`src/rtl/writeback_stage_pkg.sv`:
```
`default_nettype none
// ============================================================================
// Module      : writeback_stage_pkg
// Description : Shared encodings for the MIPS writeback stage:
//               load-size codes, writeback FSM states and a write-enable
//               helper used by the top level.
// Revision    : 1.0 - initial release
// ============================================================================
package writeback_stage_pkg;

    // Load-size encodings carried on i_load_size (2'b11 is reserved and
    // behaves like a word load).
    localparam logic [1:0] LOAD_BYTE = 2'b00;
    localparam logic [1:0] LOAD_HALF = 2'b01;
    localparam logic [1:0] LOAD_WORD = 2'b10;

    // Program-halt state machine encoding.
    typedef enum logic [0:0] {
        WB_RUN    = 1'b0,
        WB_HALTED = 1'b1
    } wb_state_t;

    // A register write is committed only for a real instruction that asks
    // for it, does not target r0 and is not the HALT instruction itself.
    function automatic logic wb_write_enable(
        input logic reg_write,
        input logic instr_valid,
        input logic dst_nonzero,
        input logic halt
    );
        return reg_write & instr_valid & dst_nonzero & ~halt;
    endfunction

endpackage : writeback_stage_pkg
`default_nettype wire

```
`src/rtl/writeback_load_align.sv`:
```
`default_nettype none
// ============================================================================
// Module      : writeback_load_align
// Description : Combinational load-data alignment. Selects the addressed
//               byte or halfword lane of a little-endian memory word and
//               sign- or zero-extends it to NB_DATA bits.
// Ports       : i_mem_data      - full word read from data memory
//               i_offset        - byte offset within the word (addr[1:0])
//               i_load_size     - LOAD_BYTE / LOAD_HALF / LOAD_WORD
//               i_load_unsigned - 1 = zero-extend, 0 = sign-extend
//               o_load_data     - aligned, extended load value
// Revision    : 1.0 - initial release
// ============================================================================
module writeback_load_align
    import writeback_stage_pkg::*;
#(
    parameter int NB_DATA = 32
) (
    input  logic [NB_DATA-1:0] i_mem_data,
    input  logic [1:0]         i_offset,
    input  logic [1:0]         i_load_size,
    input  logic               i_load_unsigned,
    output logic [NB_DATA-1:0] o_load_data
);

    logic [7:0]         w_byte;
    logic [15:0]        w_half;
    logic               w_byte_fill;
    logic               w_half_fill;
    logic [NB_DATA-1:0] w_byte_ext;
    logic [NB_DATA-1:0] w_half_ext;

    // Little-endian lane selection: offset 0 is the least significant lane.
    always_comb begin
        w_byte = i_mem_data[7:0];
        case (i_offset)
            2'd0:    w_byte = i_mem_data[7:0];
            2'd1:    w_byte = i_mem_data[15:8];
            2'd2:    w_byte = i_mem_data[23:16];
            default: w_byte = i_mem_data[31:24];
        endcase
        // Halfword lane follows offset bit 1 only; bit 0 is ignored.
        w_half = i_offset[1] ? i_mem_data[31:16] : i_mem_data[15:0];
    end

    assign w_byte_fill = ~i_load_unsigned & w_byte[7];
    assign w_half_fill = ~i_load_unsigned & w_half[15];
    assign w_byte_ext  = {{(NB_DATA-8){w_byte_fill}}, w_byte};
    assign w_half_ext  = {{(NB_DATA-16){w_half_fill}}, w_half};

    always_comb begin
        o_load_data = i_mem_data;
        case (i_load_size)
            LOAD_BYTE: o_load_data = w_byte_ext;
            LOAD_HALF: o_load_data = w_half_ext;
            default:   o_load_data = i_mem_data;
        endcase
    end

endmodule : writeback_load_align
`default_nettype wire

```
`src/rtl/writeback_stage.sv`:
```
`default_nettype none
// ============================================================================
// Module      : writeback_stage
// Description : Final MIPS pipeline stage. Selects and registers the value
//               written back to the register file (ALU result, aligned load
//               data or link address), owns the program-halt FSM and counts
//               retired instructions for the debug unit.
// Ports       : i_clock / i_reset       - clock, async active-low reset
//               i_valid                 - global step enable
//               i_instr_valid           - real instruction (0 = bubble)
//               i_alu_result            - ALU result, [1:0] = load offset
//               i_mem_data              - data-memory read word
//               i_pc_next               - link value (PC+1)
//               i_reg_dst               - destination register index
//               i_reg_write, i_mem_to_reg, i_link - write-back controls
//               i_load_size, i_load_unsigned      - load format
//               i_halt                  - HALT instruction in writeback
//               o_data_reg_write        - register-file write data
//               o_data_reg_write_sel    - register-file write index
//               o_write_reg_enable      - register-file write strobe
//               o_halt                  - program halted
//               o_retired_count         - instructions retired since reset
// Revision    : 1.0 - initial release
// ============================================================================
module writeback_stage
    import writeback_stage_pkg::*;
#(
    parameter int NB_DATA     = 32,
    parameter int NB_REGISTER = 5,
    parameter int NB_COUNT    = 32
) (
    input  logic                   i_clock,
    input  logic                   i_reset,
    input  logic                   i_valid,
    input  logic                   i_instr_valid,
    input  logic [NB_DATA-1:0]     i_alu_result,
    input  logic [NB_DATA-1:0]     i_mem_data,
    input  logic [NB_DATA-1:0]     i_pc_next,
    input  logic [NB_REGISTER-1:0] i_reg_dst,
    input  logic                   i_reg_write,
    input  logic                   i_mem_to_reg,
    input  logic                   i_link,
    input  logic [1:0]             i_load_size,
    input  logic                   i_load_unsigned,
    input  logic                   i_halt,
    output logic [NB_DATA-1:0]     o_data_reg_write,
    output logic [NB_REGISTER-1:0] o_data_reg_write_sel,
    output logic                   o_write_reg_enable,
    output logic                   o_halt,
    output logic [NB_COUNT-1:0]    o_retired_count
);

    localparam logic [NB_COUNT-1:0] c_count_one = {{(NB_COUNT-1){1'b0}}, 1'b1};

    wb_state_t              r_state;
    logic [NB_DATA-1:0]     r_data;
    logic [NB_REGISTER-1:0] r_sel;
    logic                   r_we;
    logic                   r_halt;
    logic [NB_COUNT-1:0]    r_count;

    logic [NB_DATA-1:0]     w_load_data;
    logic [NB_DATA-1:0]     w_write_data;
    logic                   w_we;

    writeback_load_align #(
        .NB_DATA (NB_DATA)
    ) u_load_align (
        .i_mem_data      (i_mem_data),
        .i_offset        (i_alu_result[1:0]),
        .i_load_size     (i_load_size),
        .i_load_unsigned (i_load_unsigned),
        .o_load_data     (w_load_data)
    );

    // Link has priority over memory, memory over the ALU result.
    always_comb begin
        w_write_data = i_alu_result;
        if (i_link) begin
            w_write_data = i_pc_next;
        end else if (i_mem_to_reg) begin
            w_write_data = w_load_data;
        end
    end

    assign w_we = wb_write_enable(i_reg_write, i_instr_valid, |i_reg_dst, i_halt);

    // FSM, output registers and retired counter. Nothing moves while
    // i_valid is low; once halted only reset brings the stage back.
    always_ff @(posedge i_clock or negedge i_reset) begin
        if (!i_reset) begin
            r_state <= WB_RUN;
            r_data  <= '0;
            r_sel   <= '0;
            r_we    <= 1'b0;
            r_halt  <= 1'b0;
            r_count <= '0;
        end else if (i_valid) begin
            case (r_state)
                WB_RUN: begin
                    r_data <= w_write_data;
                    r_sel  <= i_reg_dst;
                    r_we   <= w_we;
                    if (i_instr_valid) begin
                        r_count <= r_count + c_count_one;
                        // The halt instruction itself retires but writes nothing.
                        if (i_halt) begin
                            r_state <= WB_HALTED;
                            r_halt  <= 1'b1;
                        end
                    end
                end
                WB_HALTED: begin
                    r_we   <= 1'b0;
                    r_halt <= 1'b1;
                end
                default: begin
                    r_state <= WB_RUN;
                    r_we    <= 1'b0;
                end
            endcase
        end
    end

    assign o_data_reg_write     = r_data;
    assign o_data_reg_write_sel = r_sel;
    assign o_write_reg_enable   = r_we;
    assign o_halt               = r_halt;
    assign o_retired_count      = r_count;

endmodule : writeback_stage
`default_nettype wire

```
`config.mk`:
```
export PLATFORM = asap7
export DESIGN_NAME = writeback_stage
export DESIGN_NICKNAME = d
export VERILOG_FILES = /design/src/rtl/writeback_stage_pkg.sv /design/src/rtl/writeback_load_align.sv /design/src/rtl/writeback_stage.sv
export SDC_FILE = /design/constraint.sdc
export NUM_CORES = 1
export LEC_CHECK = 0
export BUFFER_PORTS_ARGS = -buffer_cell BUFx2_ASAP7_75t_R
export CAP_MARGIN = 40
export CORE_MARGIN = 0.5
export CORE_UTILIZATION = 40
export CORNER = BC
export DETAILED_ROUTE_END_ITERATION = 7
export GPL_ROUTABILITY_DRIVEN = 0
export GPL_TIMING_DRIVEN = 1
export PLACE_DENSITY_LB_ADDON = 0.05
export SYNTH_ARGS = -nofsm -noshare
export SYNTH_HDL_FRONTEND = slang
export SYNTH_SLANG_ARGS = --single-unit
```
`constraint.sdc`:
```
# times in ps, capacitances in fF
create_clock -name i_clock -period 230 [get_ports i_clock]
set_input_delay 57.5 -clock i_clock [delete_from_list [all_inputs] [get_ports i_clock]]
set_output_delay 57.5 -clock i_clock [all_outputs]
set_load 5 [all_outputs]
```
==> results_dict.tcl, run 1 <==
set metrics [dict create \
    synth_seq_area_share_pct 41.9 \
    sw_frac_of_total_pct 32.4 \
    synth_top_area_share_pct 41.9 \
    numCtsBuffers 9 \
    maxCapViolations 0 \
    clkSlewWorstSetupHoldPaths_ps 18 \
    syn2layout_area_growth_pct 34.4 \
    avgSynthCellArea_um2 0.137 \
    powerDensity_nw_per_um2 9110 \
    hold_ws_ps 17.4 \
    drt_first_pass_iters 4 \
    yosys_register_bits 72 \
    max_stage_delay_ps 44 \
    rrSetupSlack_ps 1 \
    wl_mm 1.73 \
    r2r_cells 6 \
    row_count 47 \
    p_leak_nw 48.8 \
    yosysMostFrequentCell "INVx1" \
    cts_root_buffer "BUFx4" \
    vias_per_cell 6.90 \
    seq_power_share_pct 35.2 \
    fill_cells 935 \
    ir_drop_uv 3830 \
    hold_buffers 0 \
    cts_tree "built" \
    ys.warnings.count 1 \
    final.setup_skew_ps 2.33 \
    io-pin-count 183 \
    coreArea_um2 161 \
    async_flop_share_pct 100 \
    min_period_ps 229 \
    hold_viol_final 0 \
    path_buf_inv 0 \
    synthTopCellsByCount "INVx1, DFFASRHQNx1, AO21x1" \
    die_area_um2 189 \
    io_buffers 182 \
    htreeDepth 3 \
    die_w_um 13.8 \
    grt_overflow_total 0 \
    grt_max_degree 39 \
    synth_top_cell_by_area "DFFASRHQNx1" \
    fin_util_pct 54.4 \
    cp_data_required_time_ps 265 \
    clkPwrFrac_pct 45.1 \
    status "complete, no violations" \
    ant_nets 0 \
    p_int_w 0.000539 \
    crit_type "flop to flop" \
    drive_gt1_share_pct 43.4 \
    crit_fanout 4 \
    maxSlewHeadroom_pct 74.3 \
    diodes 0 \
    setup_violations 0 \
    switching_power_w 0.000259 \
    die_y_um 13.8 \
    hold_path_class "input port to async pin" \
    fmax_mhz 4370 \
    grtUsageTotal_pct 11.3 \
    ys_dominant_reg_cell "DFFASRHQNx1" \
    synth_area_um2 65.1 \
    critical-path-slowest-cell "DFFASRHQNx1" \
    worstPathCellList "OR5x1 > OR5x1 > OR4x1 > OR4x1 > NOR2x1 > XNOR2x2" \
    nNetsFinal 862 \
    initial_core_util_pct 40.4 \
    critPathTopFamily "simple AND/OR/NAND/NOR gates" \
    grt_pass1_vias 5638 \
    cts.sinks 72 \
    netlist_instances 475 \
    dp_hpwl_mm 1.38 \
    grt_pass1_wl_mm 2.70 \
    comb_power_share_pct 19.7 \
    tightest_slew_ps 82.1 \
    clk_latency_ps 47 \
    rsz0062_at_grt "yes" \
    drcViolationCount 0 \
    cp-end-kind "flop" \
    wire_per_inst_um 2.04 \
    drv_slew 0 \
    worstSetupStartpointType "flop" \
    yosys-top-cells-area "DFFASRHQNx1, AO221x1, INVx1" \
    crit_arrival_ps 264 \
    clockBufferDepth 2 \
    period_share_pct 99.5 \
    r2r_end "o_retired_count[31]$_DFFE_PN0P_" \
    finalSetupTns_ps 0 \
    yosysUniqueCellTypes 29 \
    r2r-start "o_retired_count[15]$_DFFE_PN0P_" \
    vias 5857 \
    detail_route.iter0.violations 154 \
]
placed cells by master (no fill, tap or decap), types with 2 or more instances in the layout:
cell and instances:
AND2x2 20, AND3x1 35, AO21x1 41, AO221x1 36, AO22x1 6, AO32x1 6
AOI211x1 5, AOI21x1 4, BUFx12 2, BUFx2 183, BUFx3 37, BUFx4 9
BUFx6f 3, DFFASRHQNx1 72, INVx1 85, NAND2x1 11, NOR2x1 7, OA211x2 8
OA21x2 32, OAI21x1 5, OR2x2 4, OR3x1 21, OR4x1 8, OR5x1 8
TIEHIx1 72, XNOR2x1 4, XNOR2x2 23
power groups by stage:
stage / Combinational (W) / Clock (W) / Sequential (W)
finish: 0.000157 / 0.000360 / 0.000281
global route: 0.000164 / 0.000381 / 0.000281
CTS: 0.000156 / 0.000366 / 0.000281
detailed placement: 0.000156 / 0 / 0.000290
global placement: 0.000155 / 0 / 0.000290
floorplan: 0.0000813 / 0 / 0.000290
routing by layer:
layer	vias to the layer above	global-route usage, %	wire (um)
M7	-	0	0
M6	0	0	0
M5	0	5.90	133
M4	143	3.86	166
M3	446	21.4	795
M2	3134	24.6	636
M1	2134	-	-
area by class of cell:
| cell class | instances | area [um^2] | share of cell area, % |
|---|---|---|---|
| Tie cell | 72 | 3.15 | 3.60 |
| Multi-Input combinational cell | 288 | 31.8 | 36.3 |
| Sequential cell | 72 | 27.3 | 31.2 |
| Inverter | 85 | 3.72 | 4.25 |
| Clock inverter | 3 | 0.262 | 0.300 |
| Clock buffer | 13 | 1.63 | 1.87 |
| Timing Repair Buffer | 222 | 16.9 | 19.4 |
| Tap cell | 94 | 2.74 | 3.13 |
logic make-up after synthesis:
family	share of synthesized area, %
AOI/OAI and AO/OA	25.8
xor gates and xnor gates	6.74
buffers and inverters	9.20
other	0.0672
and+or+nand+nor	16.2
DFF	41.9
repair_timing:
action / 4_1_cts / 5_1_grt
pin swaps: 1 / 1
endpoints found under the setup margin: 3 / 6
setup buffers: 1 / 1
resized for setup: 0 / 0
worst max-delay path by stage:
stage	from	end	cells past startpoint
2_1_floorplan	i_valid	o_retired_count[26]$_DFFE_PN0P_	8
3_3_place_gp	i_valid	o_retired_count[19]$_DFFE_PN0P_	7
3_5_place_dp	i_valid	o_retired_count[19]$_DFFE_PN0P_	7
4_1_cts	r_state$_DFFE_PN0P_	o_retired_count[19]$_DFFE_PN0P_	6
5_1_grt	o_retired_count[15]$_DFFE_PN0P_	o_retired_count[31]$_DFFE_PN0P_	6
6_report	o_retired_count[15]$_DFFE_PN0P_	o_retired_count[31]$_DFFE_PN0P_	6
state kept, by name (all words and copies together) (netlist names):
name / count
o_write_reg_enable: 1
r_state: 1
o_data_reg_write: 32
o_retired_count: 32
o_data_reg_write_sel: 5
o_halt: 1
stage by stage:
stage                     cell area, um^2  setup slack, ps  instances  total power (W)
final                                87.5             1.20        849         0.000798
after global routing                 87.5            -3.88        849         0.000825
after CTS                            87.4            0.826        848         0.000803
after detailed placement             85.5            -21.3        831         0.000445
after global placement               85.5            -20.0        831         0.000444
after floorplan                      68.4            -20.1        546         0.000371
(Power assumes the default switching activity.)
==> run 2, diff against run 1 <==
--- a/config.mk
+++ b/config.mk
@@ -14,6 +14,9 @@
 export GPL_ROUTABILITY_DRIVEN = 0
 export GPL_TIMING_DRIVEN = 1
 export PLACE_DENSITY_LB_ADDON = 0.05
+export SETUP_SLACK_MARGIN = 30.0
 export SYNTH_ARGS = -nofsm -noshare
 export SYNTH_HDL_FRONTEND = slang
+export SYNTH_HIERARCHICAL = 1
+export SYNTH_MINIMUM_KEEP_SIZE = 0
 export SYNTH_SLANG_ARGS = --single-unit
==> results_dict.tcl, run 2 <==
set metrics [dict create \
    status "complete, no violations" \
    hold_path_class "input port to async pin" \
    nNetsFinal 996 \
    clkPwrFrac_pct 19.2 \
    grt_pass1_vias 6098 \
    vias 6678 \
    io-pin-count 183 \
    period_share_pct 87.8 \
    synth_area_um2 76.1 \
    worstSetupStartpointType "flop" \
    drt_first_pass_iters 6 \
    maxSlewHeadroom_pct 49.0 \
    netlist_instances 583 \
    yosys_register_bits 72 \
    powerDensity_nw_per_um2 17200 \
    tightest_slew_ps 163 \
    wl_mm 1.99 \
    layout_commonest_cell "BUFx2" \
    yosysMostFrequentCell "INVx1" \
    p_leak_nw 58.9 \
    fmax_mhz 4950 \
    row_count 50 \
    io_buffers 182 \
    syn2layout_area_growth_pct 33.4 \
    final_cell_mix "BUFx2, INVx1, DFFASRHQNx1, TIEHIx1" \
    grt_pass1_wl_mm 2.98 \
    clkSlewWorstSetupHoldPaths_ps 20 \
    drcViolationCount 0 \
    crit_fanout 6 \
    die_y_um 14.8 \
    fill_cells 1088 \
    ir_drop_uv 4570 \
    grt_max_degree 73 \
    synth_top_cell_by_area "DFFASRHQNx1" \
    crit_type "flop to flop" \
    rsz0062_at_grt "yes" \
    initial_core_util_pct 41.1 \
    drive_gt1_share_pct 47.8 \
    ys_dominant_reg_cell "DFFASRHQNx1" \
    die_area_um2 219 \
    hold_ws_ps 11.8 \
    synth_top_area_share_pct 35.9 \
    cts.sinks 72 \
    cp-end-kind "flop" \
    clk_latency_ps 49 \
    htreeDepth 3 \
    synth_seq_area_share_pct 35.9 \
    avgSynthCellArea_um2 0.131 \
    dp_hpwl_mm 1.52 \
    crit_arrival_ps 237 \
    yosys-top-cells-area "DFFASRHQNx1, NAND2x1, OA211x2" \
    detail_route.iter0.violations 193 \
    min_period_ps 202 \
    async_flop_share_pct 100 \
    sw_frac_of_total_pct 41.0 \
    wire_per_inst_um 2.02 \
    p_int_w 0.00103 \
    switching_power_w 0.000719 \
    drv_slew 0 \
    die_w_um 14.8 \
    yosysUniqueCellTypes 36 \
    vias_per_cell 6.75 \
    cp_data_required_time_ps 265 \
    seq_power_share_pct 37.5 \
    comb_power_share_pct 43.2 \
    clockBufferDepth 2 \
    grt_overflow_total 0 \
    cts_root_buffer "BUFx4" \
    setup_violations 0 \
    grtUsageTotal_pct 10.9 \
    diodes 0 \
    synthTopCellsByCount "INVx1, DFFASRHQNx1, NAND2x1" \
    maxCapViolations 0 \
    ys.warnings.count 33 \
    hold_viol_final 0 \
    numCtsBuffers 9 \
    fin_util_pct 54.8 \
    final.setup_skew_ps 3.69 \
    cts_tree "built" \
    ant_nets 0 \
    coreArea_um2 185 \
]
-- run 2: cell types whose count changed in the layout (fill, tap and decap cells not counted), moves of 19 or more --
cell     change
AND3x1      -27
AO21x1      -30
AO221x1     -19
AOI21x1     +28
BUFx3       +31
INVx1       +22
NAND2x1     +57
OA211x2     +35
-- run 2: logic make-up (layout without fill, tap and decap cells) --
| family | count (synthesis) | count (layout) | share of synthesized area, % |
|---|---|---|---|
| other | 1 | 72 | 0.0575 |
| buffers and inverters | 151 | 384 | 10.9 |
| xor gates and xnor gates | 31 | 31 | 6.65 |
| and+or+nand+nor | 158 | 160 | 19.7 |
| DFF | 72 | 72 | 35.9 |
| AOI/OAI and AO/OA | 170 | 170 | 26.9 |
-- run 2: cell type report --
type,instances,area [um^2],share of cell area (%)
Timing Repair Buffer,256,20.6,20.3
Multi-Input combinational cell,361,40.9,40.2
Tap cell,100,2.92,2.87
Clock inverter,5,0.452,0.445
Tie cell,72,3.15,3.10
Sequential cell,72,27.3,26.9
Inverter,112,4.99,4.91
Clock buffer,11,1.27,1.25
-- run 2: stage by stage --
| stage | cell area (um^2) | instances | setup WS [ps] | setup TNS, ps | total power, W |
|---|---|---|---|---|---|
| detailed placement | 96.0 | 933 | -15.7 | -407 | 0.00140 |
| finish | 102 | 989 | 28.2 | 0 | 0.00175 |
| global route | 102 | 989 | 23.2 | 0 | 0.00181 |
| global placement | 96.0 | 933 | -15.2 | -380 | 0.00140 |
| floorplan | 79.9 | 654 | 5.65 | 0 | 0.00115 |
| CTS | 99.7 | 969 | 28.2 | 0 | 0.00174 |
-- run 2: path summary, 6_finish.rpt --
path / startpoint / end / slack (ps) / cells past startpoint
min in group i_clock: i_reg_dst[1] / o_data_reg_write_sel[1]$_DFFE_PN0P_ / 32 / 3
max: o_retired_count[8]$_DFFE_PN0P_ / o_retired_count[24]$_DFFE_PN0P_ / 28 / 4
max reg2reg: o_retired_count[8]$_DFFE_PN0P_ / o_retired_count[24]$_DFFE_PN0P_ / 28 / 4
min reg2reg: o_data_reg_write[17]$_DFFE_PN0P_ / o_data_reg_write[17]$_DFFE_PN0P_ / 39 / 1
min: i_reset / o_retired_count[30]$_DFFE_PN0P_ / 12 / 2
max in group asynchronous: i_reset / o_retired_count[11]$_DFFE_PN0P_ / 161 / 2
-- run 2: layer usage --
metal | track usage (%) | up-vias | wire length [um]
M6 | 0 | 0 | 0
M3 | 19.4 | 482 | 897
M5 | 3.47 | 0 | 94
M1 | - | 2528 | -
M2 | 27.4 | 3547 | 782
M7 | 0 | - | 0
M4 | 3.42 | 121 | 219
-- run 2: timing repair --
action                     4_1_cts  5_1_grt
pin swaps                        8       15
gates cloned                     1        1
setup endpoints to repair       20       35
resized for setup                4        7
setup buffers                   19       19
hold buffers                     0        0
-- run 2: critical path, stage by stage (launching register included) --
cell and delay, ps:
DFFASRHQNx1 57, OR5x1 43, OR4x2 40, OR5x1 38, XNOR2x1 10
-- run 2: power by group through the flow --
stage | clock, W | combinational (W) | sequential [W]
final | 0.000337 | 0.000757 | 0.000657
after global placement | 0 | 0.000731 | 0.000671
after detailed placement | 0 | 0.000733 | 0.000671
after CTS | 0.000340 | 0.000745 | 0.000658
after floorplan | 0 | 0.000495 | 0.000660
after global routing | 0.000354 | 0.000788 | 0.000666
==> run 3, diff against run 2 <==
==> constraint.sdc (replaced) <==
# times in ps, capacitances in fF
create_clock -name i_clock -period 220 [get_ports i_clock]
set_input_delay 55 -clock i_clock [delete_from_list [all_inputs] [get_ports i_clock]]
set_output_delay 55 -clock i_clock [all_outputs]
set_load 5 [all_outputs]
==> results_dict.tcl, run 3 (synthesized netlist as in run 2, its figures left out) <==
set metrics [dict create \
    switching_power_w 0.000754 \
    wire_per_inst_um 1.96 \
    die_y_um 14.8 \
    crit_type "flop to flop" \
    critical_path_depth 5 \
    worstSetupStartpointType "flop" \
    maxCapViolations 0 \
    final.setup_skew_ps 3.44 \
    grt_overflow_total 0 \
    numCtsBuffers 9 \
    comb_power_share_pct 44.7 \
    diodes 0 \
    rrSetupSlack_ps 25 \
    clockBufferDepth 2 \
    crit_arrival_ps 231 \
    ir_drop_uv 4790 \
    cp_data_required_time_ps 256 \
    drive_gt1_share_pct 49.5 \
    row_count 50 \
    die_area_um2 219 \
    worstPathCellList "OR4x1 > OR4x1 > BUFx3 > OR3x1 > XNOR2x2" \
    pre_cts_ws_ps -25.5 \
    period_share_pct 88.7 \
    crit_fanout 4 \
    vias 6789 \
    r2r_cells 5 \
    dp_hpwl_mm 1.54 \
    rsz0062_at_grt "yes" \
    hold_path_class "input port to async pin" \
    grt_pass1_wl_mm 3.01 \
    nNetsFinal 1008 \
    clk_latency_ps 49 \
    maxSlewHeadroom_pct 60.0 \
    grtUsageTotal_pct 10.9 \
    clkPwrFrac_pct 19.1 \
    fill_cells 1080 \
    io-pin-count 183 \
    layout_commonest_cell "BUFx2" \
    instances_no_fill 1001 \
    max_stage_delay_ps 49 \
    r2r-start "o_retired_count[6]$_DFFE_PN0P_" \
    drv_slew 0 \
    wl_mm 1.97 \
    coreArea_um2 185 \
    hold_viol_final 0 \
    cts_root_buffer "BUFx4" \
    critical-path-slowest-cell "DFFASRHQNx1" \
    ant_nets 0 \
    detail_route.iter0.violations 178 \
    dp_cells 942 \
    min_period_ps 195 \
    io_buffers 182 \
    powerDensity_nw_per_um2 18300 \
    die_w_um 14.8 \
    endpoint "o_retired_count[19]$_DFFE_PN0P_" \
    fmax_mhz 5130 \
    clkSlewWorstSetupHoldPaths_ps 19 \
    cp-end-kind "flop" \
    seq_power_share_pct 36.2 \
    cts_tree "built" \
    critPathMostFrequentCell "OR4x1" \
    p_leak_nw 61.3 \
    hold_buffers 0 \
    vias_per_cell 6.78 \
    initial_core_util_pct 41.1 \
    drt_first_pass_iters 4 \
    p_int_w 0.00114 \
    path_buf_inv 1 \
    grt_max_degree 65 \
    syn2layout_area_growth_pct 36.2 \
    htreeDepth 3 \
    setup_violations 0 \
    setup_ws_ps 25.0 \
    grt_pass1_vias 6194 \
    r2r_end "o_retired_count[19]$_DFFE_PN0P_" \
    cts.sinks 72 \
    sw_frac_of_total_pct 39.8 \
    worstSetupStartpoint "o_retired_count[6]$_DFFE_PN0P_" \
    critPathTopFamily "simple AND/OR/NAND/NOR gates" \
    final_cell_mix "BUFx2, INVx1, BUFx3, DFFASRHQNx1, TIEHIx1" \
    tightest_slew_ps 128 \
    status "complete, no violations" \
    drcViolationCount 0 \
]
==> run 3: routing by layer <==
metal	routed length, um	track usage, %
M2	760	27.0
M3	861	19.2
M4	220	3.31
M5	124	4.49
M6	0	0
M7	0	0
==> run 3: worst min-delay path by stage <==
stage / to / start / slack (ps) / depth (start not counted)
finish: o_retired_count[27]$_DFFE_PN0P_ / i_reset / 12 / 1
global route: o_retired_count[31]$_DFFE_PN0P_ / i_reset / 10 / 1
CTS: o_retired_count[31]$_DFFE_PN0P_ / i_reset / 12 / 1
detailed placement: o_data_reg_write[28]$_DFFE_PN0P_ / o_data_reg_write[28]$_DFFE_PN0P_ / 39 / 1
global placement: o_data_reg_write[16]$_DFFE_PN0P_ / o_data_reg_write[16]$_DFFE_PN0P_ / 39 / 1
floorplan: o_data_reg_write[30]$_DFFE_PN0P_ / o_data_reg_write[30]$_DFFE_PN0P_ / 38 / 1
==> run 3: what timing repair did <==
item | 4_1_cts | 5_1_grt
pin swaps | 19 | 16
gates resized for setup | 25 | 35
setup endpoints to repair | 62 | 57
setup buffers | 28 | 14
cloned | 1 | 0
==> run 3: power groups by stage <==
stage                     sequential [W]  clock (W)  combinational [W]
after floorplan                 0.000690          0           0.000519
after global placement          0.000697          0           0.000780
after detailed placement        0.000698          0           0.000784
after CTS                       0.000686   0.000367           0.000821
after global routing            0.000693   0.000381           0.000882
final                           0.000685   0.000361           0.000847
==> run 3: final cells by class <==
type | instances | area (um^2) | area share [%]
tie | 72 | 3.15 | 3.04
tap | 100 | 2.92 | 2.81
sequential | 72 | 27.3 | 26.3
clock buffer | 13 | 1.52 | 1.46
clock inverter | 3 | 0.277 | 0.267
inverter | 112 | 5.16 | 4.98
multi-input combinational | 360 | 40.8 | 39.4
timing repair buffer | 269 | 22.6 | 21.8
==> run 3: through the flow <==
step	hold slack, ps	TNS, ps	power [W]	area [um^2]	util (%)
5_1_grt	9.95	0	0.00196	104	56.0
4_1_cts	11.8	0	0.00187	102	54.9
3_3_place_gp	39.1	-612	0.00148	97.0	52.4
6_report	11.7	0	0.00189	104	56.0
2_1_floorplan	38.0	-18.6	0.00121	80.2	-
3_5_place_dp	39.3	-659	0.00148	97.0	52.4
==> run 3: worst reg2reg max path, stage delays in order, from the launching register on <==
cell and delay (ps):
DFFASRHQNx1 49, OR4x1 39, OR4x1 35, BUFx3 19
OR3x1 20, XNOR2x2 21
